$ cat src/rtl/hazard_pkg.sv
// Shared types and defaults for the decode-side hazard controller.
// Combinational decode helpers only; no state lives here.
package hazard_pkg;

    localparam int DEF_NREG = 32;
    localparam int DEF_AW   = 5;

    typedef enum logic [1:0] {
        ST_RUN   = 2'd0,
        ST_STALL = 2'd1,
        ST_FLUSH = 2'd2
    } state_e;

endpackage

$ cat src/rtl/scoreboard_regs.sv
// Per-register pending bits: set at issue, cleared at writeback, r0 hardwired clear.
// Updates land one cycle after set/clr; set beats clear on the same register.
module scoreboard_regs
    import hazard_pkg::*;
#(
    parameter int NREG = DEF_NREG,
    parameter int AW   = DEF_AW
) (
    input  logic            clk,
    input  logic            reset,
    input  logic            set_en,
    input  logic [AW-1:0]   set_addr,
    input  logic            clr_en,
    input  logic [AW-1:0]   clr_addr,
    output logic [NREG-1:0] busy_vec
);

    logic [NREG-1:0] busy_q;
    logic [NREG-1:0] busy_d;

    always_comb begin
        busy_d = busy_q;
        if (clr_en) begin
            busy_d[clr_addr] = 1'b0;
        end
        // A new producer to the same register is still outstanding.
        if (set_en) begin
            busy_d[set_addr] = 1'b1;
        end
        busy_d[0] = 1'b0;
    end

    always_ff @(posedge clk or posedge reset) begin
        if (reset) begin
            busy_q <= '0;
        end else begin
            busy_q <= busy_d;
        end
    end

    assign busy_vec = busy_q;

endmodule

$ cat src/rtl/pipeline_hazard_ctrl.sv
// Scoreboard hazard controller beside ID: stalls IF/ID on RAW, flushes IF/ID on taken branch.
// Stall/bubble are combinational from the registered scoreboard; flush is held FLUSH_CYCLES.
module pipeline_hazard_ctrl
    import hazard_pkg::*;
#(
    parameter int NREG          = DEF_NREG,
    parameter int AW            = DEF_AW,
    parameter int STALL_TIMEOUT = 15,
    parameter int FLUSH_CYCLES  = 1
) (
    input  logic            clk,
    input  logic            reset,
    input  logic            id_valid,
    input  logic [AW-1:0]   id_rs,
    input  logic [AW-1:0]   id_rt,
    input  logic            id_rs_used,
    input  logic            id_rt_used,
    input  logic            id_wr_en,
    input  logic [AW-1:0]   id_wr_addr,
    input  logic            wb_wr_en,
    input  logic [AW-1:0]   wb_wr_addr,
    input  logic            ex_branch_taken,
    output logic            stall_if,
    output logic            stall_id,
    output logic            bubble_ex,
    output logic            flush_if_id,
    output logic [NREG-1:0] busy_vec,
    output logic            hazard_timeout
);

    localparam int SCW = $clog2(STALL_TIMEOUT + 1);
    localparam int FCW = (FLUSH_CYCLES > 1) ? $clog2(FLUSH_CYCLES) : 1;
    localparam logic [SCW-1:0] STALL_MAX  = SCW'(STALL_TIMEOUT);
    localparam logic [FCW-1:0] FLUSH_LOAD = FCW'(FLUSH_CYCLES - 1);

    state_e          state_q, state_d;
    logic [SCW-1:0]  stall_cnt_q, stall_cnt_d;
    logic [FCW-1:0]  flush_cnt_q, flush_cnt_d;
    logic            hazard_timeout_q, hazard_timeout_d;

    logic            hazard;
    logic            in_flush;
    logic            stall;
    logic            issue;

    // r0 never has its busy bit set, so reads of r0 fall out of this naturally.
    always_comb begin
        hazard   = id_valid & ((id_rs_used & busy_vec[id_rs]) |
                               (id_rt_used & busy_vec[id_rt]));
        in_flush = (state_q == ST_FLUSH);
        stall    = hazard & ~in_flush & ~ex_branch_taken;
        issue    = id_valid & id_wr_en & ~hazard & ~in_flush & ~ex_branch_taken;
    end

    scoreboard_regs #(
        .NREG (NREG),
        .AW   (AW)
    ) u_scoreboard (
        .clk      (clk),
        .reset    (reset),
        .set_en   (issue),
        .set_addr (id_wr_addr),
        .clr_en   (wb_wr_en),
        .clr_addr (wb_wr_addr),
        .busy_vec (busy_vec)
    );

    always_comb begin
        state_d     = state_q;
        flush_cnt_d = flush_cnt_q;
        case (state_q)
            ST_RUN: begin
                if (ex_branch_taken) begin
                    state_d     = ST_FLUSH;
                    flush_cnt_d = FLUSH_LOAD;
                end else if (hazard) begin
                    state_d = ST_STALL;
                end
            end
            ST_STALL: begin
                if (ex_branch_taken) begin
                    state_d     = ST_FLUSH;
                    flush_cnt_d = FLUSH_LOAD;
                end else if (!hazard) begin
                    state_d = ST_RUN;
                end
            end
            ST_FLUSH: begin
                // A second taken branch restarts the flush window.
                if (ex_branch_taken) begin
                    flush_cnt_d = FLUSH_LOAD;
                end else if (flush_cnt_q == '0) begin
                    state_d = ST_RUN;
                end else begin
                    flush_cnt_d = flush_cnt_q - FCW'(1);
                end
            end
            default: begin
                state_d     = ST_RUN;
                flush_cnt_d = '0;
            end
        endcase
    end

    always_comb begin
        stall_cnt_d = '0;
        if (stall) begin
            stall_cnt_d = (stall_cnt_q == STALL_MAX) ? STALL_MAX : stall_cnt_q + SCW'(1);
        end
        hazard_timeout_d = hazard_timeout_q | (stall_cnt_d == STALL_MAX);
    end

    always_ff @(posedge clk or posedge reset) begin
        if (reset) begin
            state_q          <= ST_RUN;
            flush_cnt_q      <= '0;
            stall_cnt_q      <= '0;
            hazard_timeout_q <= 1'b0;
        end else begin
            state_q          <= state_d;
            flush_cnt_q      <= flush_cnt_d;
            stall_cnt_q      <= stall_cnt_d;
            hazard_timeout_q <= hazard_timeout_d;
        end
    end

    assign stall_if       = stall;
    assign stall_id       = stall;
    assign bubble_ex      = stall;
    assign flush_if_id    = in_flush;
    assign hazard_timeout = hazard_timeout_q;

endmodule

$ cat config.mk
export PLATFORM = ihp-sg13g2
export DESIGN_NAME = pipeline_hazard_ctrl
export DESIGN_NICKNAME = d
export VERILOG_FILES = /design/src/rtl/hazard_pkg.sv /design/src/rtl/scoreboard_regs.sv /design/src/rtl/pipeline_hazard_ctrl.sv
export SDC_FILE = /design/constraint.sdc
export NUM_CORES = 1
export LEC_CHECK = 0
export ABC_CLOCK_PERIOD_IN_PS = 2370
export BUFFER_PORTS_ARGS = -buffer_cell sg13g2_buf_2
export CELL_PAD_IN_SITES_DETAIL_PLACEMENT = 1
export CELL_PAD_IN_SITES_GLOBAL_PLACEMENT = 1
export CORE_MARGIN = 22
export CORE_UTILIZATION = 44
export DETAILED_ROUTE_END_ITERATION = 10
export GPL_TIMING_DRIVEN = 0
export PLACE_DENSITY_LB_ADDON = 0.3
export SYNTH_ARGS = -nofsm -noshare
export SYNTH_HDL_FRONTEND = slang
export SYNTH_HIERARCHICAL = 1
export SYNTH_SLANG_ARGS = --single-unit
$ cat constraint.sdc
create_clock -name clk -period 2.37 [get_ports clk]
set_clock_uncertainty 0.05 [all_clocks]
set_input_delay 0.474 -clock clk [delete_from_list [all_inputs] [get_ports clk]]
set_output_delay 0.474 -clock clk [all_outputs]
set_load 0.02 [all_outputs]
==> results_dict.tcl, run 1 <==
set metrics [dict create \
    fmax_ghz 0.441 \
    grt_start_max_net_pins 9 \
    critPathMaxStageDelay_ns 0.21 \
    synthesis.area_um2 4640 \
    port_buffers 57 \
    avgRoutedWirePerCell_um 36.3 \
    cap_violations 0 \
    r2r_end "u_scoreboard/busy_vec[9]" \
    routed_via_density 6.86 \
    layout.nets 368 \
    routed_wl_um 12300 \
    p_comb_frac 0.171 \
    detail-route-antenna-nets 0 \
    metal4_length_um 476 \
    start_util 0.445 \
    rsz0062_at_grt "false" \
    seq_power_share 0.634 \
    intPower_w 0.00120 \
    finalPower_w 0.00152 \
    grt_pass1_wl_um 18200 \
    dr_wl_metal3_um 5010 \
    path_clk_slew_ns 0.04 \
    yosys.area.top_type "dfrbpq_1" \
    fill_cells 690 \
    final_area_um2 5430 \
    crit_family "buffers and inverters" \
    cts_made_buffers 9 \
    synth-xor-area-share 0 \
    yosysUniqueCellTypes 30 \
    clk_path_buf_depth 2 \
    slew_viol_final 0 \
    synth_comb_area_leader "simple AND/OR/NAND/NOR gates" \
    overflow 0 \
    r2r_cells 10 \
    final_common_cell "buf_2" \
    clkLatencyLatePin_ns 0.23 \
    whs_ns 0.219 \
    worstSetupPathType "in2out" \
    required_ns 1.85 \
    crit_slowest_cell "mux4_1" \
    fin_crit_ns 2.27 \
    drive_gt1_frac 0.268 \
    ys.warnings.count 4 \
    synth-seq-cells 38 \
    syn_nets 285 \
    place_hpwl_um 9850 \
    core_um2 10400 \
    drv_fanout 0 \
    start_kind "input port" \
    syn_to_final_growth_pct 16.9 \
    worstHoldStart "state_q[0]" \
    first_pass_iters 4 \
    cts-root-buf "buf_4" \
    cts_tree "built" \
    power_density_nw_per_um2 279 \
    antenna_found_initial 0 \
    synth_compound_area_frac 0.125 \
    fin_ws_ns 0.105 \
    diodes 0 \
    ios 65 \
    synth.top_cell.area_share 0.401 \
    hold_path_end "state_q[1]" \
    place_area_um2 5260 \
    place.gp.congestion 0.525 \
    final_cell_mix "buf_2 (64), dfrbpq_1 (38), o21ai_1 (35), inv_1 (18)" \
    crit_chain "buf_2 -> buf_16 -> buf_4 -> mux2_1 -> mux4_1 -> o21ai_1 -> or3_1 -> buf_4 -> a21oi_2 -> buf_1 -> buf_2" \
    drt-metal2-wl_um 6840 \
    post-place-ws_ns -0.188 \
    crit_fanout 8 \
    cts.sinks 38 \
    p_leak_nw 315 \
    hold_viol 0 \
    relSlewSlack 0.897 \
    ys_seq_area_frac 0.401 \
    grt_pass1_vias 2399 \
    cts_hold_buf 0 \
    num_rows 27 \
    holdPathStages 1 \
    clockPowerShare 0.195 \
    synthTopCellsByArea "dfrbpq_1 (40%), mux4_1 (11%), o21ai_1 (6.8%), mux2_1 (3.9%), a21o_1 (3.6%)" \
    htreeDepth 3 \
    taps 0 \
    switching_share 0.211 \
    end_kind "primary output" \
    die_x_um 147 \
    finalCritPeriodShare 0.956 \
    critPathBufInv 6 \
    num_vias 2332 \
    avgSynthCellArea_um2 18.1 \
    drtIter0Drc 175 \
    syn-instance-count 257 \
    cp.arrival_ns 1.74 \
    die_area_um2 21500 \
    finalSetupViolations 0 \
    power_switching_w 0.000320 \
    worstMarginPinSlew_ns 0.258 \
    hp-class "reg2reg" \
    status "finished clean" \
    synthMuxAreaShare 0.146 \
    r2r_setup_slack_ns 0.50 \
    ir_worst_vdd_mv 1.33 \
    r2r-start "u_scoreboard/busy_vec[4]" \
    grt_usage 0.0784 \
    drc 0 \
    die_h_um 147 \
    synth-simple-area-share 0.225 \
]
## worst max-delay path by stage
stage | cells past startpoint | end | start
after detailed placement | 13 | u_scoreboard/busy_vec[17] | id_rt[3]
after CTS | 10 | stall_id | id_rs[0]
after global placement | 11 | u_scoreboard/busy_vec[16] | id_rt[3]
after floorplan | 8 | stall_id | id_rt[2]
final | 11 | stall_id | id_rt[3]
after global routing | 11 | stall_id | id_rt[3]
## per-layer routing
metal,share of wire,vias to the layer above,GRT usage
Metal3,0.41,61,0.110
Metal5,0,-,0
Metal4,0.039,0,0
Metal1,-,1161,-
Metal2,0.55,1110,0.217
## kinds of logic after synthesis
family / after synthesis
flip-flops: 38
buffers and inverters: 39
AND/OR/NAND/NOR: 99
AO/OA/AOI/OAI: 57
multiplexers: 23
other: 1
## state kept, by name (all words and copies together) (netlist names)
signal,flops
hazard_timeout,1
stall_cnt_q,4
state_q,2
u_scoreboard/busy_vec,31
## final cells by class
cell class              instances  area [um^2]  area share
tie cells                       1         7.26     0.00134
clock buffers                   9          131      0.0241
clock inverters                 2         10.9     0.00201
repair buffers                 72          637       0.117
flip-flops and latches         38         1860       0.343
multi-input cells             179         2310       0.425
inverters                      16         87.1      0.0160
plain buffers                  23          386      0.0712
## per-stage QoR
step / instances / utilization / TNS, ns
floorplan: 257 / - / 0
global placement: 314 / 0.495 / 0
detailed placement: 328 / 0.504 / -3.44
CTS: 339 / 0.518 / 0
global route: 340 / 0.520 / 0
finish: 340 / 0.520 / 0
## repair_timing
action                     CTS  global route
setup endpoints to repair    2             3
pin swaps                    0             1
setup buffers                0             1
resized for setup            2             3
## power groups by stage
stage                     clock (W)  combinational [W]  sequential [W]
after floorplan                   0           0.000142        0.000981
after global placement            0           0.000247        0.000971
after detailed placement          0           0.000258        0.000972
after CTS                  0.000302           0.000259        0.000961
after global routing       0.000324           0.000278        0.000966
final                      0.000296           0.000259        0.000961
## synth_stat cells (all sizes together)
cell type and count:
a21o 13, a21oi 6, a221oi 3, and4 1, buf 23, dfrbpq 38, inv 16, mux2 10
mux4 13, nand2 7, nand2b 10, nand3 10, nand3b 11, nand4 5, nor2 3, nor2b 5
nor3 18, nor4 8, o21ai 35, or2 3, or3 12, or4 6, tielo 1
Note: power is estimated with default switching activity, not from simulation.
==> run 2: changes to the inputs <==
--- a/config.mk
+++ b/config.mk
@@ -5,16 +5,16 @@
 export SDC_FILE = /design/constraint.sdc
 export NUM_CORES = 1
 export LEC_CHECK = 0
-export ABC_CLOCK_PERIOD_IN_PS = 2370
+export ABC_CLOCK_PERIOD_IN_PS = 2800
 export BUFFER_PORTS_ARGS = -buffer_cell sg13g2_buf_2
 export CELL_PAD_IN_SITES_DETAIL_PLACEMENT = 1
 export CELL_PAD_IN_SITES_GLOBAL_PLACEMENT = 1
 export CORE_MARGIN = 22
-export CORE_UTILIZATION = 44
+export CORE_UTILIZATION = 46
 export DETAILED_ROUTE_END_ITERATION = 10
 export GPL_TIMING_DRIVEN = 0
 export PLACE_DENSITY_LB_ADDON = 0.3
+export REMOVE_ABC_BUFFERS = 1
 export SYNTH_ARGS = -nofsm -noshare
 export SYNTH_HDL_FRONTEND = slang
-export SYNTH_HIERARCHICAL = 1
 export SYNTH_SLANG_ARGS = --single-unit
==> constraint.sdc (replaced) <==
create_clock -name clk -period 2.8 [get_ports clk]
set_clock_uncertainty 0.05 [all_clocks]
set_input_delay 0.56 -clock clk [delete_from_list [all_inputs] [get_ports clk]]
set_output_delay 0.56 -clock clk [all_outputs]
set_load 0.02 [all_outputs]
==> run 2 against run 1 <==
Synthesized cell count increased by 1.2%. Count of clock-buffer cells in the layout stayed put. Register-to-register slack better by 0.61 ns. Design area down 9.1%. Clock power fell by 17%. Sequential share of layout area increased by 3.4 points. Synthesized area is 6.6% lower. Cell count shrank 2.1%. Critical endpoint unchanged. Largest cell class unchanged. Largest power group unchanged.
==> results_dict.tcl, run 2 <==
set metrics [dict create \
    finalNonFillerCells 333 \
    whs_ns 0.231 \
    r2r_cells 9 \
    first_pass_iters 4 \
    synth-xor-area-share 0 \
    yosys.area.top_type "dfrbpq_1" \
    synthFlopType "dfrbpq_1" \
    start_kind "input port" \
    relSlewSlack 0.801 \
    die_h_um 141 \
    grt_most_used_layer "Metal2" \
    fill_cells 635 \
    finalCritPeriodShare 0.940 \
    required_ns 2.19 \
    path_common_cell "buf_2" \
    crit_chain "buf_2 -> buf_2 -> mux2_1 -> a221oi_1 -> or3_1 -> a221oi_1 -> nand2b_2 -> buf_1 -> buf_2 -> nor2b_1 -> buf_2" \
    clkLatencyLatePin_ns 0.23 \
    status "finished clean" \
    yosysUniqueCellTypes 27 \
    synth.top_cell.area_share 0.429 \
    finish.utilization 0.538 \
    critPathMaxStageDelay_ns 0.16 \
    fin_crit_ns 2.63 \
    finalSetupViolations 0 \
    final_cell_mix "buf_2 (67), o21ai_1 (66), nand2_1 (39), dfrbpq_1 (38), nor2b_1 (15)" \
    grt_pass1_vias 2386 \
    rsz0062_at_grt "false" \
    routed_via_density 6.59 \
    ys_seq_area_frac 0.429 \
    power_density_nw_per_um2 246 \
    synth_most_common_cell "o21ai_1" \
    drc 0 \
    holdPathStages 1 \
    fin_tns_setup_ns 0 \
    use_metal3 0.118 \
    num_vias 2196 \
    cts_made_buffers 9 \
    avgRoutedWirePerCell_um 33.4 \
    place.gp.congestion 0.541 \
    final_area_um2 4930 \
    end_kind "primary output" \
    syn-instance-count 260 \
    register_area_um2 1860 \
    grt_pass1_wl_um 16800 \
    worstSetupPathType "in2out" \
    ys.warnings.count 1 \
    start_util 0.473 \
    synth_comb_area_leader "simple AND/OR/NAND/NOR gates" \
    worstMarginPinSlew_ns 0.500 \
    detail-route-antenna-nets 0 \
    clockPowerShare 0.203 \
    dp.cells 322 \
    hold_viol 0 \
    synth-seq-cells 38 \
    overflow 0 \
    place_area_um2 4780 \
    switching_share 0.200 \
    layout.nets 361 \
    drtIter0Drc 142 \
    p_leak_nw 256 \
    die_x_um 141 \
    fmax_ghz 0.380 \
    grt_usage 0.0784 \
    avgSynthCellArea_um2 16.7 \
    final_common_cell "buf_2" \
    place_hpwl_um 8800 \
    ios 65 \
    clk_path_buf_depth 2 \
    cts.sinks 38 \
    slew_viol_final 0 \
    htreeDepth 3 \
    power_switching_w 0.000243 \
    intPower_w 0.000970 \
    cts-root-buf "buf_4" \
    use_metal4 0.00190 \
    crit_slowest_cell "mux2_1" \
    synthMuxAreaShare 0.140 \
    cts_tree "built" \
    syn_to_final_growth_pct 13.7 \
    largest_register_ffs 31 \
    ys_top_cells_by_count "o21ai_1 (66), nand2_1 (39), dfrbpq_1 (38)" \
    cp.arrival_ns 2.02 \
    grt_start_max_net_pins 9 \
    synthesis.area_um2 4340 \
    cts_setup_buffers 0 \
    antenna_found_initial 0 \
    drv_fanout 0 \
    taps 0 \
    hp-class "reg2reg" \
    diodes 0 \
    cap_violations 0 \
    path_clk_slew_ns 0.04 \
    seq_power_share 0.652 \
    crit_fanout 8 \
    multi_input_area_um2 2200 \
    routed_wl_um 11100 \
    cts_hold_buf 0 \
    synth-simple-area-share 0.199 \
    port_buffers 63 \
    synth_compound_area_frac 0.167 \
    synthTopCellsByArea "dfrbpq_1 (43%), o21ai_1 (14%), mux4_1 (12%), nand2_1 (6.5%), buf_8 (3.8%)" \
    p_comb_frac 0.145 \
    grt_use_metal2 0.205 \
    drive_gt1_frac 0.231 \
    core_um2 9160 \
    ir_worst_vdd_mv 2.28 \
    num_rows 25 \
    die_area_um2 19900 \
]
run 2: worst max-delay path, delay by kind of cell:
kind | cells | cell delay [ns]
compound gates | 2 | 0.21
mux | 1 | 0.16
buf+inv | 5 | 0.66
simple gates | 3 | 0.43
run 2: cells by family after synthesis:
kind of cell / after synthesis
AO/OA/AOI/OAI: 78
multiplexers: 18
other: 1
buffers and inverters: 23
AND/OR/NAND/NOR: 102
flip-flops: 38
run 2: final timing paths:
kind / end / start / slack (ns)
max: stall_id / id_rs[1] / 0.17
min in group asynchronous: u_scoreboard.busy_vec[30] / reset / 0.65
max in group asynchronous: u_scoreboard.busy_vec[13] / reset / 1.45
max reg2reg: hazard_timeout / u_scoreboard.busy_vec[4] / 1.11
min: state_q[1] / state_q[0] / 0.23
min reg2reg: state_q[1] / state_q[0] / 0.23
run 2: layer usage:
metal	wire length, um	vias to the layer above
Metal3	4870	50
Metal4	361	0
Metal1	-	1110
Metal2	5900	1036
Metal5	0	-
run 2: area by class of cell:
type | instances | area share
tie | 1 | 0.00147
multi-input combinational | 198 | 0.445
sequential | 38 | 0.377
inverter | 6 | 0.00662
clock inverter | 2 | 0.00221
clock buffer | 9 | 0.0265
timing repair buffer | 79 | 0.141
run 2: power groups by stage:
stage | clock network, W | logic (W) | registers, W
floorplan | 0 | 0.0000802 | 0.000810
global placement | 0 | 0.000165 | 0.000800
detailed placement | 0 | 0.000176 | 0.000800
CTS | 0.000251 | 0.000177 | 0.000791
global route | 0.000269 | 0.000190 | 0.000794
finish | 0.000246 | 0.000176 | 0.000791
run 2: stage by stage:
stage / setup WS, ns / total power (W)
floorplan: 0.390 / 0.000890
global placement: 0.0807 / 0.000965
detailed placement: 0.00255 / 0.000977
CTS: 0.00855 / 0.00122
global route: 0.0696 / 0.00125
finish: 0.168 / 0.00121
run 2: timing repair:
item,in CTS,in global routing
gates cloned,0,0
endpoints found under the setup margin,3,3
resized for setup,1,3
==> run 3: changes to the inputs <==
--- a/config.mk
+++ b/config.mk
@@ -9,6 +9,7 @@
 export BUFFER_PORTS_ARGS = -buffer_cell sg13g2_buf_2
 export CELL_PAD_IN_SITES_DETAIL_PLACEMENT = 1
 export CELL_PAD_IN_SITES_GLOBAL_PLACEMENT = 1
+export CORE_ASPECT_RATIO = 2
 export CORE_MARGIN = 22
 export CORE_UTILIZATION = 46
 export DETAILED_ROUTE_END_ITERATION = 10
==> run 3 against run 2 <==
Cell count down 0.30%. Power grew 0.31%. Routed wire length is 2.1% higher.
==> results_dict.tcl, run 3 (synthesis gave the netlist of run 2 again) <==
set metrics [dict create \
    status "finished clean" \
    detail-route-antenna-nets 0 \
    whs_ns 0.233 \
    final_area_um2 4930 \
    cap_violations 0 \
    diodes 0 \
    finalSetupViolations 0 \
    register_area_um2 1860 \
    routed_wl_um 11400 \
    grt_start_max_net_pins 9 \
    largest_register_ffs 31 \
    dp.cells 323 \
    grt_pass1_vias 2242 \
    final_cell_mix "buf_2 (67), o21ai_1 (66), nand2_1 (39), dfrbpq_1 (38), nor2b_1 (15)" \
    path_clk_slew_ns 0.04 \
    slew_viol_final 0 \
    hold_viol 0 \
    cts_made_buffers 9 \
    die_area_um2 20400 \
    finalNonFillerCells 332 \
    cts-root-buf "buf_4" \
    layout.nets 360 \
    antenna_found_initial 0 \
    worst-path-stages 10 \
    drtIter0Drc 154 \
    r2r_cells 7 \
    fmax_ghz 0.389 \
    cp.arrival_ns 1.96 \
    finalCritPeriodShare 0.917 \
    ios 65 \
    end_kind "primary output" \
    grt_pass1_wl_um 17000 \
    htreeDepth 3 \
    num_rows 36 \
    place.gp.congestion 0.539 \
    die_x_um 113 \
    crit_family "buffers and inverters" \
    fill_cells 661 \
    cts.sinks 38 \
    finish.utilization 0.531 \
    core_um2 9280 \
    required_ns 2.19 \
    first_pass_iters 4 \
    ir_worst_vdd_mv 2.19 \
    cts_tree "built" \
    hp-class "reg2reg" \
    start_kind "input port" \
    place_hpwl_um 9270 \
    drc 0 \
    p_leak_nw 263 \
    critPathBufInv 4 \
    crit_slowest_cell "mux4_1" \
    worstMarginPinSlew_ns 0.437 \
    die_h_um 181 \
    power_density_nw_per_um2 247 \
    syn_to_final_growth_pct 13.6 \
    holdPathStages 1 \
    cts_hold_buf 0 \
    worstSetupPathType "in2out" \
    port_buffers 63 \
    clk_path_buf_depth 2 \
    drv_fanout 0 \
    place_area_um2 4790 \
    fin_crit_ns 2.57 \
    taps 0 \
    avgRoutedWirePerCell_um 34.2 \
    routed_via_density 6.73 \
    final_common_cell "buf_2" \
    crit_chain "buf_2 -> buf_2 -> mux4_1 -> mux2_1 -> o21ai_1 -> a221oi_1 -> nand2b_2 -> buf_2 -> nor2b_1 -> buf_2" \
    critPathMaxStageDelay_ns 0.26 \
    multi_input_area_um2 2200 \
    grt_usage 0.0801 \
    relSlewSlack 0.826 \
    rsz0062_at_grt "false" \
    path_common_cell "buf_2" \
    drive_gt1_frac 0.232 \
    r2r_setup_slack_ns 1.35 \
    overflow 0 \
    num_vias 2233 \
    start_util 0.468 \
    clkLatencyLatePin_ns 0.23 \
    crit_fanout 8 \
]
==> run 3: routing by layer <==
metal | routed length (um) | global-route usage
Metal5 | 7 | 0
Metal4 | 426 | 0
Metal3 | 4080 | 0.0959
Metal2 | 6850 | 0.242
==> run 3: stage by stage <==
step / TNS [ns] / total power (W) / setup slack [ns]
CTS: 0 / 0.00122 / 0.0490
global placement: 0 / 0.000966 / 0.0782
finish: 0 / 0.00122 / 0.232
detailed placement: -0.403 / 0.000979 / -0.135
floorplan: 0 / 0.000890 / 0.390
global route: 0 / 0.00126 / 0.125
==> run 3: area by class of cell <==
cell class / count / area share
multi-input combinational: 198 / 0.446
clock inverter: 2 / 0.00221
timing repair buffer: 78 / 0.140
clock buffer: 9 / 0.0265
inverter: 6 / 0.00663
tie: 1 / 0.00147
sequential: 38 / 0.378
==> run 3: final timing paths <==
| kind | from | to |
|---|---|---|
| max reg2reg | u_scoreboard.busy_vec[30] | u_scoreboard.busy_vec[24] |
| min | state_q[0] | state_q[1] |
| max in group asynchronous | reset | u_scoreboard.busy_vec[5] |
| max | id_rs[1] | stall_if |
| min in group asynchronous | reset | u_scoreboard.busy_vec[1] |
| min reg2reg | state_q[0] | state_q[1] |
==> run 3: report_power, final <==
part	total [W]	internal (W)	switching, W
Clock	0.000249	0.000120	0.000129
Sequential	0.000791	0.000772	0.0000193
Combinational	0.000178	0.0000784	0.0000991
==> run 3: timing repair <==
action / CTS / global route
setup buffers: 0 / 0
gates cloned: 0 / 0
resized for setup: 4 / 0
setup endpoints to repair: 3 / 3
